This run uses the ASAP7 PDK with modified .lib files. The gates' delay, capacitance and power values were changed, so the results differ from those of the original ASAP7. The other PDK files (.lef, .gds, wire RC) are unchanged.

## config.mk

```make
export PLATFORM = asap7
export DESIGN_NAME = write_back_buffer
export DESIGN_NICKNAME = d
export VERILOG_FILES = /design/src/rtl/write_back_buffer.sv
export SDC_FILE = /design/constraint.sdc
export NUM_CORES = 1
export LEC_CHECK = 0
export ABC_AREA = 1
export BC_NLDM_LIB_FILES = /design/modified/asap7sc7p5t_AO_RVT_FF_nldm_211120.lib /design/modified/asap7sc7p5t_INVBUF_RVT_FF_nldm_220122.lib /design/modified/asap7sc7p5t_OA_RVT_FF_nldm_211120.lib /design/modified/asap7sc7p5t_SIMPLE_RVT_FF_nldm_211120.lib /design/modified/asap7sc7p5t_SEQ_RVT_FF_nldm_220123.lib
export BUFFER_PORTS_ARGS = -buffer_cell BUFx2_ASAP7_75t_R
export CAP_MARGIN = 10
export CORE_AREA = 1 1 27.5 27.7
export CORNER = BC
export CTS_BUF_LIST = BUFx4_ASAP7_75t_R BUFx8_ASAP7_75t_R
export DETAILED_ROUTE_END_ITERATION = 10
export DIE_AREA = 0 0 28.5 28.7
export PLACE_DENSITY = 0.75
export SKIP_CTS_REPAIR_TIMING = 1
export SYNTH_ARGS = -nofsm -noshare
export SYNTH_HDL_FRONTEND = slang
export SYNTH_SLANG_ARGS = --single-unit
```

## constraint.sdc

```tcl
# times in ps, capacitances in fF
create_clock -name clk -period 590 [get_ports clk]
set_input_delay 29.5 -clock clk [delete_from_list [all_inputs] [get_ports clk]]
set_output_delay 29.5 -clock clk [all_outputs]
set_load 1 [all_outputs]
```

## src/rtl/write_back_buffer.sv

```systemverilog
// Posted write buffer between the cache write-back port and main memory, with read-miss forwarding.
// Optional build macro WBB_COALESCE_EN merges a write into an already-buffered, non-head entry of the same address.
module write_back_buffer #(
   parameter int ADDR_WIDTH = 32,
   parameter int DATA_WIDTH = 32,
   parameter int DEPTH      = 4
) (
   input  logic                    clk,
   input  logic                    reset,
   input  logic                    memory_write_enable,
   input  logic [ADDR_WIDTH-1:0]   memory_write_address,
   input  logic [DATA_WIDTH-1:0]   memory_write_data,
   output logic                    memory_write_complete,
   output logic                    mem_req,
   output logic [ADDR_WIDTH-1:0]   mem_addr,
   output logic [DATA_WIDTH-1:0]   mem_data,
   input  logic                    mem_ack,
   input  logic [ADDR_WIDTH-1:0]   lookup_address,
   output logic                    lookup_hit,
   output logic [DATA_WIDTH-1:0]   lookup_data,
   output logic                    full,
   output logic                    empty,
   output logic [$clog2(DEPTH):0]  count
);

   localparam int PTR_W = $clog2(DEPTH);
   localparam int CNT_W = PTR_W + 1;

   logic [ADDR_WIDTH-1:0] addrQ [DEPTH];
   logic [DATA_WIDTH-1:0] dataQ [DEPTH];

   logic [PTR_W-1:0] wrPtrQ, wrPtrD;
   logic [PTR_W-1:0] rdPtrQ, rdPtrD;
   logic [CNT_W-1:0] countQ, countD;
   logic             completeQ, completeD;

   logic isFull, isEmpty;
   logic accept, doAlloc, doPop, doCoalesce, coalHit;

   assign isFull  = (countQ == CNT_W'(DEPTH));
   assign isEmpty = (countQ == '0);

`ifdef WBB_COALESCE_EN
   logic [PTR_W-1:0] coalIdx;
   logic [PTR_W-1:0] coalProbe;

   // Newest non-head buffered entry with the incoming address; the head may be mid-transfer so it is never merged into.
   always_comb begin
      coalHit   = 1'b0;
      coalIdx   = rdPtrQ;
      coalProbe = rdPtrQ;
      for (int i = 1; i < DEPTH; i++) begin
         coalProbe = rdPtrQ + PTR_W'(i);
         if ((CNT_W'(i) < countQ) && (addrQ[coalProbe] == memory_write_address)) begin
            coalHit = 1'b1;
            coalIdx = coalProbe;
         end
      end
   end
`else
   assign coalHit = 1'b0;
`endif

   always_comb begin
      accept     = memory_write_enable && !completeQ && (!isFull || coalHit);
      doCoalesce = accept && coalHit;
      doAlloc    = accept && !coalHit;
      doPop      = !isEmpty && mem_ack;

      completeD = accept;
      wrPtrD    = doAlloc ? wrPtrQ + PTR_W'(1) : wrPtrQ;
      rdPtrD    = doPop ? rdPtrQ + PTR_W'(1) : rdPtrQ;
      countD    = countQ;
      if (doAlloc && !doPop) begin
         countD = countQ + CNT_W'(1);
      end else if (!doAlloc && doPop) begin
         countD = countQ - CNT_W'(1);
      end
   end

   always_ff @(posedge clk) begin
      if (reset) begin
         wrPtrQ    <= '0;
         rdPtrQ    <= '0;
         countQ    <= '0;
         completeQ <= 1'b0;
      end else begin
         wrPtrQ    <= wrPtrD;
         rdPtrQ    <= rdPtrD;
         countQ    <= countD;
         completeQ <= completeD;
      end
   end

   // Entry storage needs no reset: validity is derived from the occupancy window starting at rdPtrQ.
   always_ff @(posedge clk) begin
      if (doAlloc) begin
         addrQ[wrPtrQ] <= memory_write_address;
         dataQ[wrPtrQ] <= memory_write_data;
      end
`ifdef WBB_COALESCE_EN
      if (doCoalesce) begin
         dataQ[coalIdx] <= memory_write_data;
      end
`endif
   end

   logic [PTR_W-1:0] lookIdx;

   // Walk from oldest to newest so the last match, the youngest copy, is the one forwarded.
   always_comb begin
      lookup_hit  = 1'b0;
      lookup_data = '0;
      lookIdx     = rdPtrQ;
      for (int i = 0; i < DEPTH; i++) begin
         lookIdx = rdPtrQ + PTR_W'(i);
         if ((CNT_W'(i) < countQ) && (addrQ[lookIdx] == lookup_address)) begin
            lookup_hit  = 1'b1;
            lookup_data = dataQ[lookIdx];
         end
      end
   end

   assign memory_write_complete = completeQ;
   assign mem_req               = !isEmpty;
   assign mem_addr              = isEmpty ? '0 : addrQ[rdPtrQ];
   assign mem_data              = isEmpty ? '0 : dataQ[rdPtrQ];
   assign full                  = isFull;
   assign empty                 = isEmpty;
   assign count                 = countQ;

endmodule

```

## asap7_excerpts/config.mk

```make
# Excerpt of asap7/config.mk
# A value set with ?= is a default, which the design's own settings replace.
export DONT_USE_CELLS          = *x1p*_ASAP7* *xp*_ASAP7*
export DONT_USE_CELLS          += SDF* ICG*
export IO_PLACER_H             ?= M4
export IO_PLACER_V             ?= M5
export MIN_ROUTING_LAYER       ?= M2
export MIN_CLK_ROUTING_LAYER   ?= M4
export MAX_ROUTING_LAYER       ?= M7
```

## asap7_excerpts/tech.lef

```lef
# Excerpt of asap7/lef/asap7_tech_1x_201209.lef
LAYER M2
  TYPE ROUTING ;
  DIRECTION HORIZONTAL ;
  WIDTH 0.018 ;
  PITCH 0.045 0.036 ;
END M2
LAYER M3
  TYPE ROUTING ;
  DIRECTION VERTICAL ;
  PITCH 0.036 ;
  WIDTH 0.018 ;
END M3
LAYER M4
  TYPE ROUTING ;
  DIRECTION HORIZONTAL ;
  PITCH 0.048 ;
  WIDTH 0.024 ;
END M4
LAYER M5
  TYPE ROUTING ;
  DIRECTION VERTICAL ;
  PITCH 0.048 ;
  WIDTH 0.024 ;
END M5
LAYER M6
  TYPE ROUTING ;
  DIRECTION HORIZONTAL ;
  PITCH 0.064 ;
  WIDTH 0.032 ;
END M6
LAYER M7
  TYPE ROUTING ;
  DIRECTION VERTICAL ;
  PITCH 0.064 ;
  WIDTH 0.032 ;
  TYPE ROUTING ;
  DIRECTION VERTICAL ;
END M7
# Excerpt of asap7/lef/asap7sc7p5t_28_R_1x_220121a.lef
SITE asap7sc7p5t
  CLASS CORE ;
  SIZE 0.054 BY 0.270 ;
END asap7sc7p5t
```

## asap7_excerpts/setRC.tcl

```tcl
# Excerpt of asap7/setRC.tcl
# kohm/um and fF/um, for estimates until the routed wires are extracted.
set_layer_rc -layer M2 -resistance 4.62311E-02 -capacitance 1.84542E-01
set_layer_rc -layer M3 -resistance 3.63251E-02 -capacitance 1.53955E-01
set_layer_rc -layer M4 -resistance 2.03083E-02 -capacitance 1.89434E-01
set_layer_rc -layer M5 -resistance 1.93005E-02 -capacitance 1.71593E-01
set_layer_rc -layer M6 -resistance 1.18619E-02 -capacitance 1.76146E-01
set_layer_rc -layer M7 -resistance 1.25311E-02 -capacitance 1.47030E-01
set_wire_rc -signal -resistance 3.23151E-02 -capacitance 1.73323E-01
set_wire_rc -clock -resistance 5.13971E-02 -capacitance 1.44549E-01
```

## asap7_excerpts/modified/cells.lib

```liberty
/* Modified .lib (not the original ASAP7 values) */
/* Excerpt of the modified library that the flow read. It holds, for a selection of cell families,
   the type with the most total area after synthesis of run 1. It also covers part of the worst
   setup path after layout of run 1. Some of that path's arcs have their delay table, with only the
   index points near the path's slews and loads. Of an arc's conditions, only those that set its
   delay on the path are kept. Further tables are examples, with their first few index points only.
   Units and nominal conditions, the same in each file, are given once. Everything else is left out.
   */
/* /design/modified/asap7sc7p5t_AO_RVT_FF_nldm_211120.lib (modified) */
library (asap7sc7p5t_AO_RVT_FF_nldm_211120) {
  delay_model : table_lookup;
  capacitive_load_unit (1,ff);
  leakage_power_unit : "1pW";
  time_unit : "1ps";
  voltage_unit : "1V";
  input_threshold_pct_fall : 50;
  input_threshold_pct_rise : 50;
  nom_voltage : 0.77;
  output_threshold_pct_fall : 50;
  output_threshold_pct_rise : 50;
  slew_lower_threshold_pct_fall : 10;
  slew_lower_threshold_pct_rise : 10;
  slew_upper_threshold_pct_fall : 90;
  slew_upper_threshold_pct_rise : 90;
  lu_table_template (delay_template_7x7_x1) {
    variable_1 : input_net_transition;
    variable_2 : total_output_net_capacitance;
  }
  cell (AO21x1_ASAP7_75t_R) {
    area : 0.08748;
    leakage_power () {
      value : 117.282;
    }
    pin (Y) {
      direction : output;
      function : "(A1 * A2) + (B)";
      timing () {
        related_pin : "A1";
        timing_sense : positive_unate;
        timing_type : combinational;
        cell_rise (delay_template_7x7_x1) {
          index_1 ("5, 10");
          index_2 ("0.72, 1.44");
          values ( \
            "17.7199, 20.9889", \
            "18.9816, 22.2559" \
          );
        }
      }
    }
    pin (A1) {
      direction : input;
      capacitance : 0.706809;
    }
    pin (A2) {
      direction : input;
      capacitance : 0.722957;
    }
    pin (B) {
      direction : input;
      capacitance : 0.723288;
    }
  }
}
/* /design/modified/asap7sc7p5t_INVBUF_RVT_FF_nldm_220122.lib (modified) */
library (asap7sc7p5t_INVBUF_RVT_FF_nldm_211120) {
  lu_table_template (delay_template_7x7_x1) {
    variable_1 : input_net_transition;
    variable_2 : total_output_net_capacitance;
  }
  cell (BUFx2_ASAP7_75t_R) {
    area : 0.0729;
    leakage_power () {
      value : 146.994;
    }
    pin (Y) {
      direction : output;
      function : "A";
      timing () {
        related_pin : "A";
        timing_sense : positive_unate;
        timing_type : combinational;
        cell_rise (delay_template_7x7_x1) {
          index_1 ("5, 10, 20");
          index_2 ("1.44, 2.88");
          values ( \
            "16.8112, 19.841", \
            "18.8313, 21.8533", \
            "22.4111, 25.4143" \
          );
        }
      }
    }
    pin (A) {
      direction : input;
      capacitance : 0.525108;
    }
  }
  cell (INVx1_ASAP7_75t_R) {
    area : 0.04374;
    leakage_power () {
      value : 57.4045;
    }
    pin (Y) {
      direction : output;
      function : "!A";
      timing () {
        related_pin : "A";
        timing_sense : negative_unate;
        timing_type : combinational;
        cell_fall (delay_template_7x7_x1) {
          index_1 ("10, 20, 40, 80");
          index_2 ("11.52, 23.04");
          values ( \
            "28.7552, 53.1911", \
            "31.6806, 56.1529", \
            "37.6343, 62.0741", \
            "48.7922, 73.7074" \
          );
        }
      }
    }
    pin (A) {
      direction : input;
      capacitance : 0.622182;
    }
  }
}
/* /design/modified/asap7sc7p5t_OA_RVT_FF_nldm_211120.lib (modified) */
library (asap7sc7p5t_OA_RVT_FF_nldm_211120) {
  lu_table_template (delay_template_7x7_x1) {
    variable_1 : input_net_transition;
    variable_2 : total_output_net_capacitance;
  }
  power_lut_template (power_template_7x7_x1) {
    variable_1 : input_transition_time;
    variable_2 : total_output_net_capacitance;
  }
  cell (OAI21x1_ASAP7_75t_R) {
    area : 0.11664;
    leakage_power () {
      value : 85.1644;
    }
    pin (Y) {
      direction : output;
      function : "(!A1 * !A2) + (!B)";
      timing () {
        related_pin : "B";
        timing_sense : negative_unate;
        timing_type : combinational;
        when : "(!A1 * A2)";
        cell_fall (delay_template_7x7_x1) {
          index_1 ("20, 40");
          index_2 ("1.44, 2.88");
          values ( \
            "9.39112, 12.1867", \
            "11.845, 15.4857" \
          );
        }
      }
      internal_power () {
        related_pin : "B";
        when : "(!A1 * A2)";
        rise_power (power_template_7x7_x1) {
          index_1 ("5, 10, 20");
          index_2 ("0.72, 1.44, 2.88");
          values ( \
            "0.412465, 0.42044, 0.431532", \
            "0.402909, 0.407722, 0.417891", \
            "0.403023, 0.406676, 0.410481" \
          );
        }
      }
    }
    pin (A1) {
      direction : input;
      capacitance : 1.43748;
    }
    pin (A2) {
      direction : input;
      capacitance : 1.25155;
    }
    pin (B) {
      direction : input;
      capacitance : 1.59951;
    }
  }
}
/* /design/modified/asap7sc7p5t_SIMPLE_RVT_FF_nldm_211120.lib (modified) */
library (asap7sc7p5t_SIMPLE_RVT_FF_nldm_250407) {
  lu_table_template (delay_template_7x7) {
    variable_1 : input_net_transition;
    variable_2 : total_output_net_capacitance;
  }
  power_lut_template (power_template_7x7) {
    variable_1 : input_transition_time;
    variable_2 : total_output_net_capacitance;
  }
  cell (AND2x2_ASAP7_75t_R) {
    area : 0.08748;
    cell_leakage_power : 124.29;
    leakage_power () {
      value : 124.29;
    }
    pin (Y) {
      direction : output;
      function : "(A * B)";
      internal_power () {
        related_pin : "B";
        rise_power (power_template_7x7) {
          index_1 ("5, 10, 20");
          index_2 ("1.44, 2.88");
          values ( \
            "0.565925, 0.584823", \
            "0.557367, 0.573886", \
            "0.546598, 0.556815" \
          );
        }
      }
    }
    pin (A) {
      direction : input;
      capacitance : 0.74084;
    }
    pin (B) {
      direction : input;
      capacitance : 0.755884;
    }
  }
  cell (AND4x1_ASAP7_75t_R) {
    area : 0.10206;
    pin (Y) {
      direction : output;
      function : "(A * B * C * D)";
      timing () {
        related_pin : "A";
        timing_sense : positive_unate;
        timing_type : combinational;
        cell_rise (delay_template_7x7) {
          index_1 ("20, 40");
          index_2 ("0.72, 1.44");
          values ( \
            "17.0873, 19.2405", \
            "19.9254, 22.1192" \
          );
        }
      }
    }
    pin (A) {
      direction : input;
      capacitance : 0.861443;
    }
    pin (B) {
      direction : input;
      capacitance : 0.804155;
    }
    pin (C) {
      direction : input;
      capacitance : 0.801865;
    }
    pin (D) {
      direction : input;
      capacitance : 0.825373;
    }
  }
  cell (NAND2x1_ASAP7_75t_R) {
    area : 0.08748;
    cell_leakage_power : 61.3392;
    leakage_power () {
      value : 61.3392;
    }
    pin (Y) {
      direction : output;
      function : "(!A) + (!B)";
      timing () {
        related_pin : "B";
        timing_sense : negative_unate;
        timing_type : combinational;
        cell_fall (delay_template_7x7) {
          index_1 ("20, 40, 80");
          index_2 ("0.72, 1.44, 2.88");
          values ( \
            "8.20385, 10.855, 15.0679", \
            "9.8251, 13.3829, 18.9556", \
            "11.4367, 16.033, 23.5075" \
          );
        }
      }
    }
    pin (A) {
      direction : input;
      capacitance : 1.13293;
    }
    pin (B) {
      direction : input;
      capacitance : 1.13458;
    }
  }
  cell (NOR2x1_ASAP7_75t_R) {
    area : 0.08748;
    cell_leakage_power : 59.176;
    leakage_power () {
      value : 59.176;
    }
    pin (Y) {
      direction : output;
      function : "(!A * !B)";
      timing () {
        related_pin : "A";
        timing_sense : negative_unate;
        timing_type : combinational;
        cell_rise (delay_template_7x7) {
          index_1 ("5, 10");
          index_2 ("0.72, 1.44, 2.88");
          values ( \
            "9.67885, 12.3736, 17.6442", \
            "11.4174, 14.1981, 19.4951" \
          );
        }
      }
    }
    pin (A) {
      direction : input;
      capacitance : 1.1766;
    }
    pin (B) {
      direction : input;
      capacitance : 1.19253;
    }
  }
  cell (OR5x1_ASAP7_75t_R) {
    area : 0.11664;
    cell_leakage_power : 68.9721;
    leakage_power () {
      value : 68.9721;
    }
    pin (Y) {
      direction : output;
      function : "(A) + (B) + (C) + (D) + (E)";
      timing () {
        related_pin : "A";
        timing_sense : positive_unate;
        timing_type : combinational;
        cell_rise (delay_template_7x7) {
          index_1 ("5, 10, 20");
          index_2 ("0.72, 1.44, 2.88");
          values ( \
            "15.0204, 17.704, 22.574", \
            "16.9237, 19.607, 24.4887", \
            "20.0722, 22.7842, 27.6855" \
          );
        }
      }
    }
    pin (A) {
      direction : input;
      capacitance : 0.765909;
    }
    pin (B) {
      direction : input;
      capacitance : 0.705345;
    }
    pin (C) {
      direction : input;
      capacitance : 0.70264;
    }
    pin (D) {
      direction : input;
      capacitance : 0.703188;
    }
    pin (E) {
      direction : input;
      capacitance : 0.758226;
    }
  }
  cell (XOR2x2_ASAP7_75t_R) {
    area : 0.16038;
    cell_leakage_power : 159.297;
    leakage_power () {
      value : 159.297;
    }
    pin (Y) {
      direction : output;
      function : "(A * !B) + (!A * B)";
      timing () {
        related_pin : "A";
        timing_sense : non_unate;
        timing_type : combinational;
        cell_rise (delay_template_7x7) {
          index_1 ("5, 10");
          index_2 ("1.44, 2.88, 5.76");
          values ( \
            "19.2461, 21.4001, 25.0668", \
            "20.4687, 22.6261, 26.2921" \
          );
        }
      }
    }
    pin (A) {
      direction : input;
      capacitance : 1.39416;
    }
    pin (B) {
      direction : input;
      capacitance : 1.51444;
    }
  }
}
/* /design/modified/asap7sc7p5t_SEQ_RVT_FF_nldm_220123.lib (modified) */
library (asap7sc7p5t_SEQ_RVT_FF_nldm_220123) {
  lu_table_template (delay_template_7x7) {
    variable_1 : input_net_transition;
    variable_2 : total_output_net_capacitance;
  }
  power_lut_template (passive_power_template_7x1) {
    variable_1 : input_transition_time;
  }
  cell (DFFHQNx1_ASAP7_75t_R) {
    area : 0.2916;
    leakage_power () {
      value : 161.247;
    }
    pin (QN) {
      direction : output;
      function : "IQN";
    }
    pin (CLK) {
      direction : input;
      capacitance : 0.574211;
      internal_power () {
        when : "(!D * !QN)";
        fall_power (passive_power_template_7x1) {
          index_1 ("5, 10, 20");
          values ( \
            "0.613148, 0.608199, 0.603794" \
          );
        }
      }
    }
    pin (D) {
      direction : input;
      capacitance : 0.683485;
    }
    ff (IQN,IQNN) {
      clocked_on : "CLK";
      next_state : "!D";
    }
  }
  cell (DFFHQNx3_ASAP7_75t_R) {
    area : 0.32076;
    pin (QN) {
      direction : output;
      function : "IQN";
      timing () {
        related_pin : "CLK";
        timing_sense : non_unate;
        timing_type : rising_edge;
        cell_fall (delay_template_7x7) {
          index_1 ("5, 10, 20");
          index_2 ("5.76, 11.52, 23.04");
          values ( \
            "44.167, 50.9296, 61.1375", \
            "45.4235, 52.1875, 62.3949", \
            "47.6501, 54.4152, 64.6079" \
          );
        }
      }
    }
    pin (CLK) {
      direction : input;
      capacitance : 0.574391;
    }
    pin (D) {
      direction : input;
      capacitance : 0.683805;
    }
    ff (IQN,IQNN) {
      clocked_on : "CLK";
      next_state : "!D";
    }
  }
}
```

# results with the modified .lib
## Yosys cells after proc, flatten, opt, wreduce, memory -nomap -nowiden

Memory sizes are Yosys's and may differ from the RTL's. A register that Yosys moved wholly into a read port is not among the register bits.
Cells that the tools add are included.

| cells by class | value |
|---|---|
| add/sub/neg operators | 6 |
| muxes and demuxes | 18 |
| eq/ne operators | 5 |
| reductions and logical operators | 16 |
| $lt $le $gt $ge | 4 |

Operators by type and width:

| kind | number |
|---|---|
| $mux 32 | 6 |
| $eq 32x32->1 | 4 |
| $logic_and 1x1->1 | 9 |
| $mux 2 | 4 |
| $lt 1x3->1 const A | 2 |
| $lt 2x3->1 const A | 2 |
| $mux 1 | 6 |
| $mux 3 | 2 |
| $logic_not 1->1 | 5 |
| $add 2x1->2 const B | 2 |
| $add 2x2->2 const B | 2 |
| $add 3x1->3 const B | 1 |
| $eq 3x3->1 const B | 1 |
| $logic_not 3->1 | 1 |
| $sub 3x1->3 const B | 1 |
| $reduce_bool 2->1 | 1 |

| storage, ports and cells | value |
|---|---|
| output and inout port bits | 104 |
| word-level logic and storage cells | 55 |
| memory bits (writable) | 256 |
| input bits | 100 |
| bits in registers | 8 |
| memories kept | 2 |

Memory list:

| name | depth | bits a word | rd ports | clocked after memory_dff | wr ports | RTL line | text |
|---|---|---|---|---|---|---|---|
| addrQ | 4 | 32 | 4 | 1 | 1 | 29 | `logic [ADDR_WIDTH-1:0] addrQ [DEPTH];` |
| dataQ | 4 | 32 | 4 | 1 | 1 | 30 | `logic [DATA_WIDTH-1:0] dataQ [DEPTH];` |

## Longest topological paths before layout

Gate-level depths: netlist of run 1.

| logic depth | value |
|---|---|
| word-level depth | 7 |
| depth in mapped cells | 20 |
| gate-level depth less buffers | 16 |

## Worst setup path before layout of run 1

Ideal clock, no wire load.

| timing | value |
|---|---|
| path kind | flip-flop to output port |
| start | register rdPtrQ[0] |
| end | output lookup_data[10] |
| buffers on the path | 4 |
| cell stages (with the launch flop) | 17 |
| required time | 560.5 ps |
| setup slack | 262.7 ps |
| arrival | 297.8 ps |
| cell sequence | DFFHQNx1 > BUFx6f > XOR2x2 > BUFx12f > BUFx6f > OAI21x1 > NAND2x1 > NAND2x1 > AND2x2 > AND2x2 > AND3x1 > AND3x4 > NAND2x2 > INVx3 > BUFx2 > NAND2x1 > AND2x2 |

| on the way | value |
|---|---|
| cells in the longest elaborated chain, start to end | 7 |
| elaborated cells between the ends (all ways) | 14 |
| classes of those cells | 3 x add/sub; 3 x eq/ne; 3 x mux; 3 x reduce/logical; 2 x memory |

Ends and longest elaborated chain:

| element | RTL line | text |
|---|---|---|
| start: declaration | 33 | `logic [PTR_W-1:0] rdPtrQ, rdPtrD;` |
| start signal: assignment | 89 | `rdPtrQ <= rdPtrD;` |
| $add 2x1->2 | 116 | `lookIdx = rdPtrQ + PTR_W'(i);` |
| $mem_v2 4x32 | n/a |  |
| $eq 32x32->1 | 117 | `if ((CNT_W'(i) < countQ) && (addrQ[lookIdx] == lookup_address)) begin` |
| $logic_and 1x1->1 | 117 |  |
| $mux 32 (2 in series) | 117 |  |
| $mux 32 (*) | 117 |  |
| end: declaration | 20 | `output logic [DATA_WIDTH-1:0] lookup_data,` |

Mark *: on every way between the ends. The rest lies on a longest branch, timed or not.

## Final worst setup path of run 1

| timing | value |
|---|---|
| start | register rdPtrQ[0] |
| end | output lookup_data[27] |

Same word-level chain as after synthesis.

## Use of the excerpt's cells after synthesis of run 1

Cells by type:

| library cell | number | area of all instances (sq um) |
|---|---|---|
| DFFHQNx1 | 266 | 77.566 |
| AND2x2 | 726 | 63.510 |
| OAI21x1 | 519 | 60.536 |
| AO21x1 | 488 | 42.690 |
| NAND2x1 | 379 | 33.155 |
| INVx1 | 449 | 19.639 |
| BUFx2 | 188 | 13.705 |
| XOR2x2 | 36 | 5.774 |
| NOR2x1 | 59 | 5.161 |
| AND4x1 | 11 | 1.123 |
| OR5x1 | 1 | 0.117 |
| other types (22) | 539 | 57.635 |
| all cells | 3661 | 380.611 |

## Cell delays on the worst setup path of the routed design of run 1

Extracted parasitics: loads include the wires, and delays are computed at the effective capacitance, not at the whole load.

| start of the path | value |
|---|---|
| path kind | flip-flop to output port |
| clock arrival at the launching flip-flop | 86.2 ps |

Arcs:

| library cell | pins | edge in and out | wire delay to the input (ps) | input slew (ps) | fanout | load capacitance (fF) | cell delay (ps) | output arrival (ps) |
|---|---|---|---|---|---|---|---|---|
| DFFHQNx3 | CLK to QN | rise to fall | 0.0 | 14.5 | 8 | 14.81 | 54.2 | 140.5 |
| BUFx6f | A to Y | fall to fall | 4.1 | 40.3 | 93 | 90.08 | 39.6 | 184.2 |
| AND2x2 | A to Y | fall to fall | 75.8 | 248.7 | 1 | 1.45 | 39.2 | 299.2 |
| OAI21x1 | A1 to Y | fall to rise | 0.1 | 9.9 | 2 | 2.86 | 11.7 | 311.0 |
| NAND2x1 | B to Y | rise to fall | 0.2 | 26.7 | 1 | 1.42 | 11.6 | 322.7 |
| NAND2x1 | B to Y | fall to rise | 0.1 | 15.0 | 1 | 1.66 | 13.0 | 335.9 |
| AND4x1 | A to Y | rise to rise | 0.3 | 20.3 | 1 | 0.90 | 17.7 | 353.9 |
| AND2x2 | A to Y | rise to rise | 0.1 | 8.7 | 1 | 0.96 | 10.9 | 364.8 |
| AND3x1 | C to Y | rise to rise | 0.1 | 5.2 | 2 | 4.66 | 21.3 | 386.2 |
| INVx1 | A to Y | rise to fall | 1.2 | 25.4 | 11 | 18.33 | 46.0 | 433.5 |
| BUFx6f | A to Y | fall to fall | 1.4 | 91.7 | 13 | 22.88 | 44.0 | 478.8 |
| OAI21x1 | A1 to Y | fall to rise | 14.7 | 57.8 | 1 | 1.65 | 17.2 | 510.7 |
| OAI21x1 | B to Y | rise to fall | 0.1 | 25.3 | 1 | 1.86 | 10.9 | 521.7 |
| OAI21x1 | B to Y | fall to rise | 0.2 | 22.7 | 1 | 1.09 | 7.0 | 528.9 |
| AND2x2 | A to Y | rise to rise | 0.1 | 12.3 | 1 | 0.57 | 10.9 | 539.9 |
| BUFx2 | A to Y | rise to rise | 0.0 | 4.5 | 1 | 1.67 | 17.0 | 556.9 |

| at the end point | value |
|---|---|
| arrival | 557.2 ps |
| required time | 560.5 ps |
| setup slack | 3.3 ps |

# results with the modified .lib
==> results of run 1 <==
[cells in the mapped netlist (4+ instances only)]
library cell    n
AND4x1         11
NOR2x1         59
BUFx4f         10
BUFx6f         21
NAND2x1       379
AND3x1        145
DFFHQNx1      266
XOR2x2         36
INVx1         449
AOI21x1        10
BUFx3          56
NAND3x1        16
AO21x1        488
NAND2x2         4
BUFx2         188
BUFx5           6
AND2x2        726
OAI22x1        39
BUFx12f         8
OA21x2        210
OAI21x1       519
[routing by layer]
metal	routed length, um	track usage (%)	vias to the layer above	part of all wire, %
M5	286	2.890	4	2.8
M3	5083	29.93	2266	49
M4	1374	4.092	247	13
M6	0	0	0	0
M7	0	0	-	0
M2	3541	33.18	16988	34
M1	-	-	12285	-
[layout by cell type, fill, tap and decap left out]
master,count
AND2x2,726
AND3x1,145
AND3x4,1
AND4x1,11
AO21x1,488
AO22x1,1
AOI21x1,10
BUFx12f,3
BUFx16f,1
BUFx2,436
BUFx3,42
BUFx4,13
BUFx4f,1
BUFx6f,27
BUFx8,39
CKINVDCx8,1
DFFHQNx1,262
DFFHQNx2,2
DFFHQNx3,2
INVx1,445
INVx2,12
INVx3,3
INVx4,3
INVx6,1
NAND2x1,377
NAND2x2,6
NAND3x1,16
NOR2x1,59
NOR3x1,1
OA211x2,1
OA21x2,210
OA22x2,2
OAI21x1,519
OAI22x1,39
OR2x2,1
OR3x1,1
OR5x2,1
XNOR2x2,1
XOR2x2,36
[sequential cells by signal (all words and copies together) (netlist names), named ones only]
register,cells
dataQ,128
wrPtrQ,2
addrQ,128
rdPtrQ,2
count,3
memory_write_complete,1
[metrics by stage]
step	hold slack, ps	area (sq um)
floorplan	33.89	380.6
global placement	38.29	384.9
detailed placement	38.34	384.9
CTS	-41.46	393.9
global route	4.998	412.2
finish	8.338	412.2
[worst max-delay path by stage]
stage,startpoint,endpoint,slack (ps),depth (start not counted)
after floorplan,rdPtrQ[0],lookup_data[10],263,16
after global placement,rdPtrQ[0],lookup_data[27],118,16
after detailed placement,rdPtrQ[0],lookup_data[27],113,16
after CTS,rdPtrQ[0],lookup_data[27],21,16
after global routing,register,lookup_data[1],1,17
final,rdPtrQ[0],lookup_data[27],3,15
[cell families (layout without fill, tap and decap cells)]
group / after synthesis / in the layout
XOR/XNOR: 37 / 37
AND/OR/NAND/NOR: 1345 / 1345
AO/OA/AOI/OAI: 1270 / 1270
flip-flops: 266 / 266
buffers and inverters: 743 / 1027
[cell type report]
type	count	area [sq um]
Sequential cell	266	77.65
Clock inverter	12	0.8602
Clock buffer	52	8.150
Fill cell	3997	287.9
Inverter	453	20.22
Timing Repair Buffer	510	40.62
Multi-Input combinational cell	2652	257.6
Tap cell	246	7.173
[worst max-delay path: cells and delay by family (launching register included)]
| family | cells | cell delay [ps] |
|---|---|---|
| flip-flops | 1 | 54 |
| AND/OR/NAND/NOR | 7 | 124 |
| AO/OA/AOI/OAI | 4 | 47 |
| buffers and inverters | 4 | 147 |
[power by group through the flow]
stage	sequential [mW]	combinational (mW)	clock (mW)
after floorplan	1.29	3.80	0
after global placement	1.36	4.16	0
after detailed placement	1.36	4.18	0
after CTS	1.34	4.19	0.663
after global routing	1.35	4.50	0.689
final	1.34	4.36	0.665
==> key figures, run 1 <==
Placement
  • Placed Cells: around 4k
  • Pre-CTS WS: 112.6 ps
  • Buffers on Ports: ~200
  • Gp weighted congestion: ~0.6
  • DPL Wire Length: 7075 um

Detailed routing
  • Routed vias/inst: 7.585
  • DRC marker count from the first detailed-route iteration: 582
  • Post-route DRC violation count: 0
  • Average wire per standard cell: 2.454 um
  • Post-detailed-route count of antenna-violating nets: 0
  • Via count: about 32k
  • 1st-pass router iterations: 6
  • Detailed-route wire length: 10290 um

Logic synthesis
  • Synthesis Warnings: 1
  • Basic-gate share of the synthesized area counting and, or, nand and nor cells: 31.38%
  • Post-synthesis register bit count: 266
  • Gate count after technology mapping: 3661
  • Proportion of synthesized chip area in sequential cells: a little over 20%
  • Post-synthesis net count: 3761
  • Compound-Gate Fraction of Synth Area: 34.69%
  • Share of flip-flops with an asynchronous set or reset after synthesis: 0%
  • Synth Area per Inst: 0.1040 sq um
  • Post-synthesis share of cell area spent on xor and xnor gates: 1.559%
  • Area fraction of the dominant cell type after synthesis: 20.38%
  • Distinct cell type count after synthesis: 33
  • Main combinational cell family by area after synthesis: compound AO/OA/AOI/OAI gates
  • Library cell with the largest summed area after synthesis: DFFHQNx1
  • Dominant synthesized flop cell: DFFHQNx1
  • Top cells by area in the synthesized netlist: DFFHQNx1 (20%), AND2x2 (17%), OAI21x1 (16%)
  • Mapped cell area: between 300 and 400 sq um
  • Adder-cell share of the synthesized area: 0%

CTS
  • Clock tree from TritonCTS: built
  • Deepest level of the CTS H-tree: 2
  • Clock root buffer: BUFx8
  • Clock network latency to the later pin of the worst-skew pair: 87 ps
  • Max clock buf depth: 3
  • Num CTS Buffers: 39
  • CTS sink cnt: 266
  • Clock edge transition at the registers on the reported setup and hold paths: 15 ps

Critical path
  • Delay of the slowest critical-path stage: 54 ps
  • Data arrival, critical path: between 500 and 600 ps
  • Launch point of the worst reg-to-reg path: count[2]
  • Worst R2R Setup Slack: around 160 ps
  • Critical Path, Cell by Cell: BUFx6f -> AND2x2 -> OAI21x1 -> NAND2x1 -> NAND2x1 -> AND4x1 -> AND2x2 -> AND3x1 -> INVx1 -> BUFx6f -> OAI21x1 -> OAI21x1 -> OAI21x1 -> AND2x2 -> BUFx2
  • Max FO, Critical Path: 93
  • WP data required: 561 ps
  • Crit path top cell by count: OAI21x1
  • Worst-path cell with the longest stage delay: DFFHQNx3
  • Reg-to-reg endpoint: dataQ[3][4]
  • Critical setup path kind: register to output pin
  • Endpoint kind of the worst setup timing path: output pin
  • FF-to-FF path depth: 10
  • Critical path launch point type: register

STA
  • Final setup TNS: 0 ps
  • Crit path time final: 586.7 ps
  • Slew Viols, Final: 0
  • Period utilisation layout: 99.44%
  • Final count of hold timing violations: 0
  • Final Worst Setup Slack: 3.330 ps
  • Unrepaired setup endpoints after global routing: false
  • Clk_skew: 4.350 ps
  • Count of final setup violators: 0
  • Remaining max-slew budget at the tightest pin: 18.28%
  • Transition time of the tightest slew-check pin: 261.5 ps
  • Maximum clock frequency: about 1700 MHz

Power
  • IR drop worst, VDD: 5.558 mV
  • Internal power of the cells: 3.460 mW
  • Sequential share of power: 21.0%
  • Net Sw Power: between 2 and 3 mW
  • Sw Ratio: 45.57%
  • Cell Pwr Density: 15420 nW/um^2
  • Share of total power in combinational logic: 68.5%
  • Total power: roughly 6.4 mW
  • Clock Power Share: 10.5%
  • Static Leak: about 360 nW

GRT
  • Global route overflow: 0
  • GR Util All Layers: between 10% and 20%
  • First-pass GRT wire length: 15070 um
  • Pin count of the biggest net entering global routing: 94
  • Vias in the first global route: about 27k

Floorplan
  • Total die area: just over 800 sq um
  • Core Footprint: 700.1 sq um
  • Initial Util: between 50% and 60%
  • Core Rows: 98
  • I/O Pins: 204
  • Floorplan die width: 28.50 um
  • Chip height: 28.70 um

Cells and area
  • Fraction of layout cells with a size suffix above 1: between 30% and 40%
  • Layout overhead on the synthesized area: 8.309%
  • Number of nets at the end of the flow: 4022
  • Antenna diode count: 0
  • Post-layout utilization of the core: 58.88%
  • Non-filler instance count after layout: between 4k and 5k

Worst hold path
  • Worst min-delay path class: input pin to register
  • Hold Path Depth: 5
  • Launch instance of the worst min-delay path: mem_ack

Run status
  • Outcome: finished, final reports clean

Run
  • Max-Cap Viols: 0
(Power assumes the default switching activity.)
==> inputs of run 2 (changes only) <==
HOLD_SLACK_MARGIN = 12.0   (was unset)
# results with the modified .lib
==> run 2 against run 1 <==
The flow now finishes with violations (setup timing). Cell area is 0.90% higher. Clock power hardly changed. First-iteration DRC count is 5.2% lower. Routed wire length is 0.24% higher. Final cell count is 1.2% higher. Flip-flop and latch count stayed put. Global-route usage stayed put. Worst hold slack better by 5.7 ps. Utilization is 0.53 points higher. Non-clock buffer count is 51 higher.
==> key figures, run 2 (same netlist as run 1, synthesis figures left out) <==
Run status
  • Outcome: finished, violations left
  • Violated checks: setup timing

Worst hold path
  • Worst min-delay path class: input pin to register
  • Hold Path Depth: 5
  • Launch instance of the worst min-delay path: memory_write_data[18]
  • Worst Hold Endpoint: dataQ[3][18]

Critical path
  • Data arrival, critical path: 569 ps
  • Worst-path cell with the longest stage delay: DFFHQNx3
  • Critical path launch point type: register
  • Worst R2R Setup Slack: 160 ps
  • Delay of the slowest critical-path stage: 55 ps
  • Reg-to-reg endpoint: dataQ[3][4]
  • WP data required: 561 ps
  • Max FO, Critical Path: 93
  • Critical setup path kind: register to output pin
  • Endpoint kind of the worst setup timing path: output pin
  • Crit path top cell by count: OAI21x1
  • Count of buffering cells on the critical path with inverters included: 4
  • Launch point of the worst reg-to-reg path: count[2]
  • FF-to-FF path depth: 10
  • Critical Path, Cell by Cell: BUFx6f -> AND2x2 -> OAI21x1 -> NAND2x1 -> NAND2x1 -> AND4x1 -> AND2x2 -> AND3x1 -> INVx1 -> BUFx6f -> OAI21x1 -> OAI21x1 -> OAI21x1 -> AND2x2 -> BUFx2
  • CP top delay family: buffers and inverters

STA
  • Count of final setup violators: 18
  • Period utilisation layout: 101.4%
  • Remaining max-slew budget at the tightest pin: 6.898%
  • Final Worst Setup Slack: -8.038 ps
  • Final count of hold timing violations: 0
  • Crit path time final: 598.0 ps
  • Transition time of the tightest slew-check pin: 297.9 ps
  • Slew Viols, Final: 0
  • Clk_skew: 4.089 ps
  • Maximum clock frequency: ~1700 MHz
  • Unrepaired setup endpoints after global routing: false

Placement
  • Buffers on Ports: 203
  • DPL Wire Length: between 7000 and 8000 um
  • Gp weighted congestion: slightly above 0.6
  • Pre-CTS WS: 112.6 ps
  • Instance area after placement: between 300 and 400 sq um

Cells and area
  • Most used cells in the layout excluding fill and tap cells: AND2x2 (726), OAI21x1 (519), AO21x1 (488)
  • Finished Cell Area: 416.0 sq um
  • Number of nets at the end of the flow: 4073
  • Most common cell after layout, fill and taps aside: AND2x2
  • Fraction of layout cells with a size suffix above 1: 40.59%
  • Antenna diode count: 0
  • Post-layout utilization of the core: 59.41%
  • Layout overhead on the synthesized area: 9.286%

Detailed routing
  • Routed M3 length: 5123 um
  • 1st-pass router iterations: 6
  • Routed vias/inst: about 7.5
  • Via count: 31.77k
  • DRC marker count from the first detailed-route iteration: 552
  • Post-detailed-route count of antenna-violating nets: 0
  • Detailed-routed wire length on M4: 1331 um
  • Average wire per standard cell: 2.431 um
  • Detailed-route wire length: 10310 um
  • Wire length the detailed router placed on M2: 3570 um
  • Post-route DRC violation count: 0
  • Highest metal layer with signal wires: M6

Run
  • Max-Cap Viols: 0

CTS
  • Deepest level of the CTS H-tree: 2
  • Clock tree from TritonCTS: built
  • CTS sink cnt: 266
  • Clock edge transition at the registers on the reported setup and hold paths: 15 ps
  • Clock network latency to the later pin of the worst-skew pair: 86 ps
  • Num CTS Buffers: 39
  • Clock root buffer: BUFx8
  • Max clock buf depth: 3

Floorplan
  • Core Footprint: 700.1 sq um
  • I/O Pins: 204
  • Chip height: 28.70 um
  • Initial Util: 54.36%
  • Floorplan die width: between 20 and 30 um
  • Core Rows: 98
  • Total die area: 818.0 sq um

Power
  • Cell Pwr Density: 15310 nW/um^2
  • Total power: 6.366 mW
  • IR drop worst, VDD: about 5.5 mV
  • Static Leak: 362.5 nW

GRT
  • Pin count of the biggest net entering global routing: 94
  • GR Util All Layers: 14.45%
  • Global route overflow: 0
  • Vias in the first global route: 26.67k
  • First-pass GRT wire length: 15070 um
[run 2: cell types whose count changed in the layout (fill, tap and decap cells not counted)]
cell   before  now
BUFx2     436  487
[run 2: per-stage QoR]
step                      std cells  hold WS [ps]  setup TNS, ps
after floorplan                3661         33.89              0
after global placement         3890         38.29              0
after detailed placement       3890         38.34              0
after CTS                      3954        -41.46              0
after global routing           4242         10.87              0
final                          4242         14.01         -66.55
[run 2: how the worst max path moves through the flow]
stage	slack [ps]	endpoint	start	cells after the start
3_5_place_dp	113	lookup_data[27]	rdPtrQ[0]	16
5_1_grt	1	lookup_data[4]	register	17
3_3_place_gp	118	lookup_data[27]	rdPtrQ[0]	16
4_1_cts	21	lookup_data[27]	rdPtrQ[0]	16
6_report	-8	lookup_data[27]	rdPtrQ[0]	15
2_1_floorplan	263	lookup_data[10]	rdPtrQ[0]	16
[run 2: layout make-up]
type                            count  area, sq um
Multi-Input combinational cell   2652        257.6
Timing Repair Buffer              561        44.34
Tap cell                          246        7.173
Fill cell                        3995        284.2
Sequential cell                   266        77.65
Clock buffer                       52        8.150
Inverter                          453        20.22
Clock inverter                     12       0.8602
[run 2: routing by layer]
| layer | track usage, % | up-vias |
|---|---|---|
| M1 | - | 12387 |
| M2 | 33.18 | 16931 |
| M3 | 29.93 | 2207 |
| M4 | 4.092 | 235 |
| M5 | 2.890 | 6 |
| M6 | 0 | 0 |
| M7 | 0 | - |
[run 2: where the power goes]
part           total, mW  switching [mW]  internal (mW)  leakage (nW)
clock              0.666           0.292          0.374          12.7
combinational       4.37            2.28           2.09           307
sequential          1.34           0.330           1.00          43.2
total               6.37            2.90           3.47           362
[run 2: worst register-to-register path: stages, from the launching register on]
cell	delay [ps]
DFFHQNx1	33
INVx1	27
AND3x1	20
OR3x1	36
INVx1	21
AND2x2	53
NAND2x2	94
BUFx6f	68
NAND2x1	39
OA21x2	15
BUFx2	16
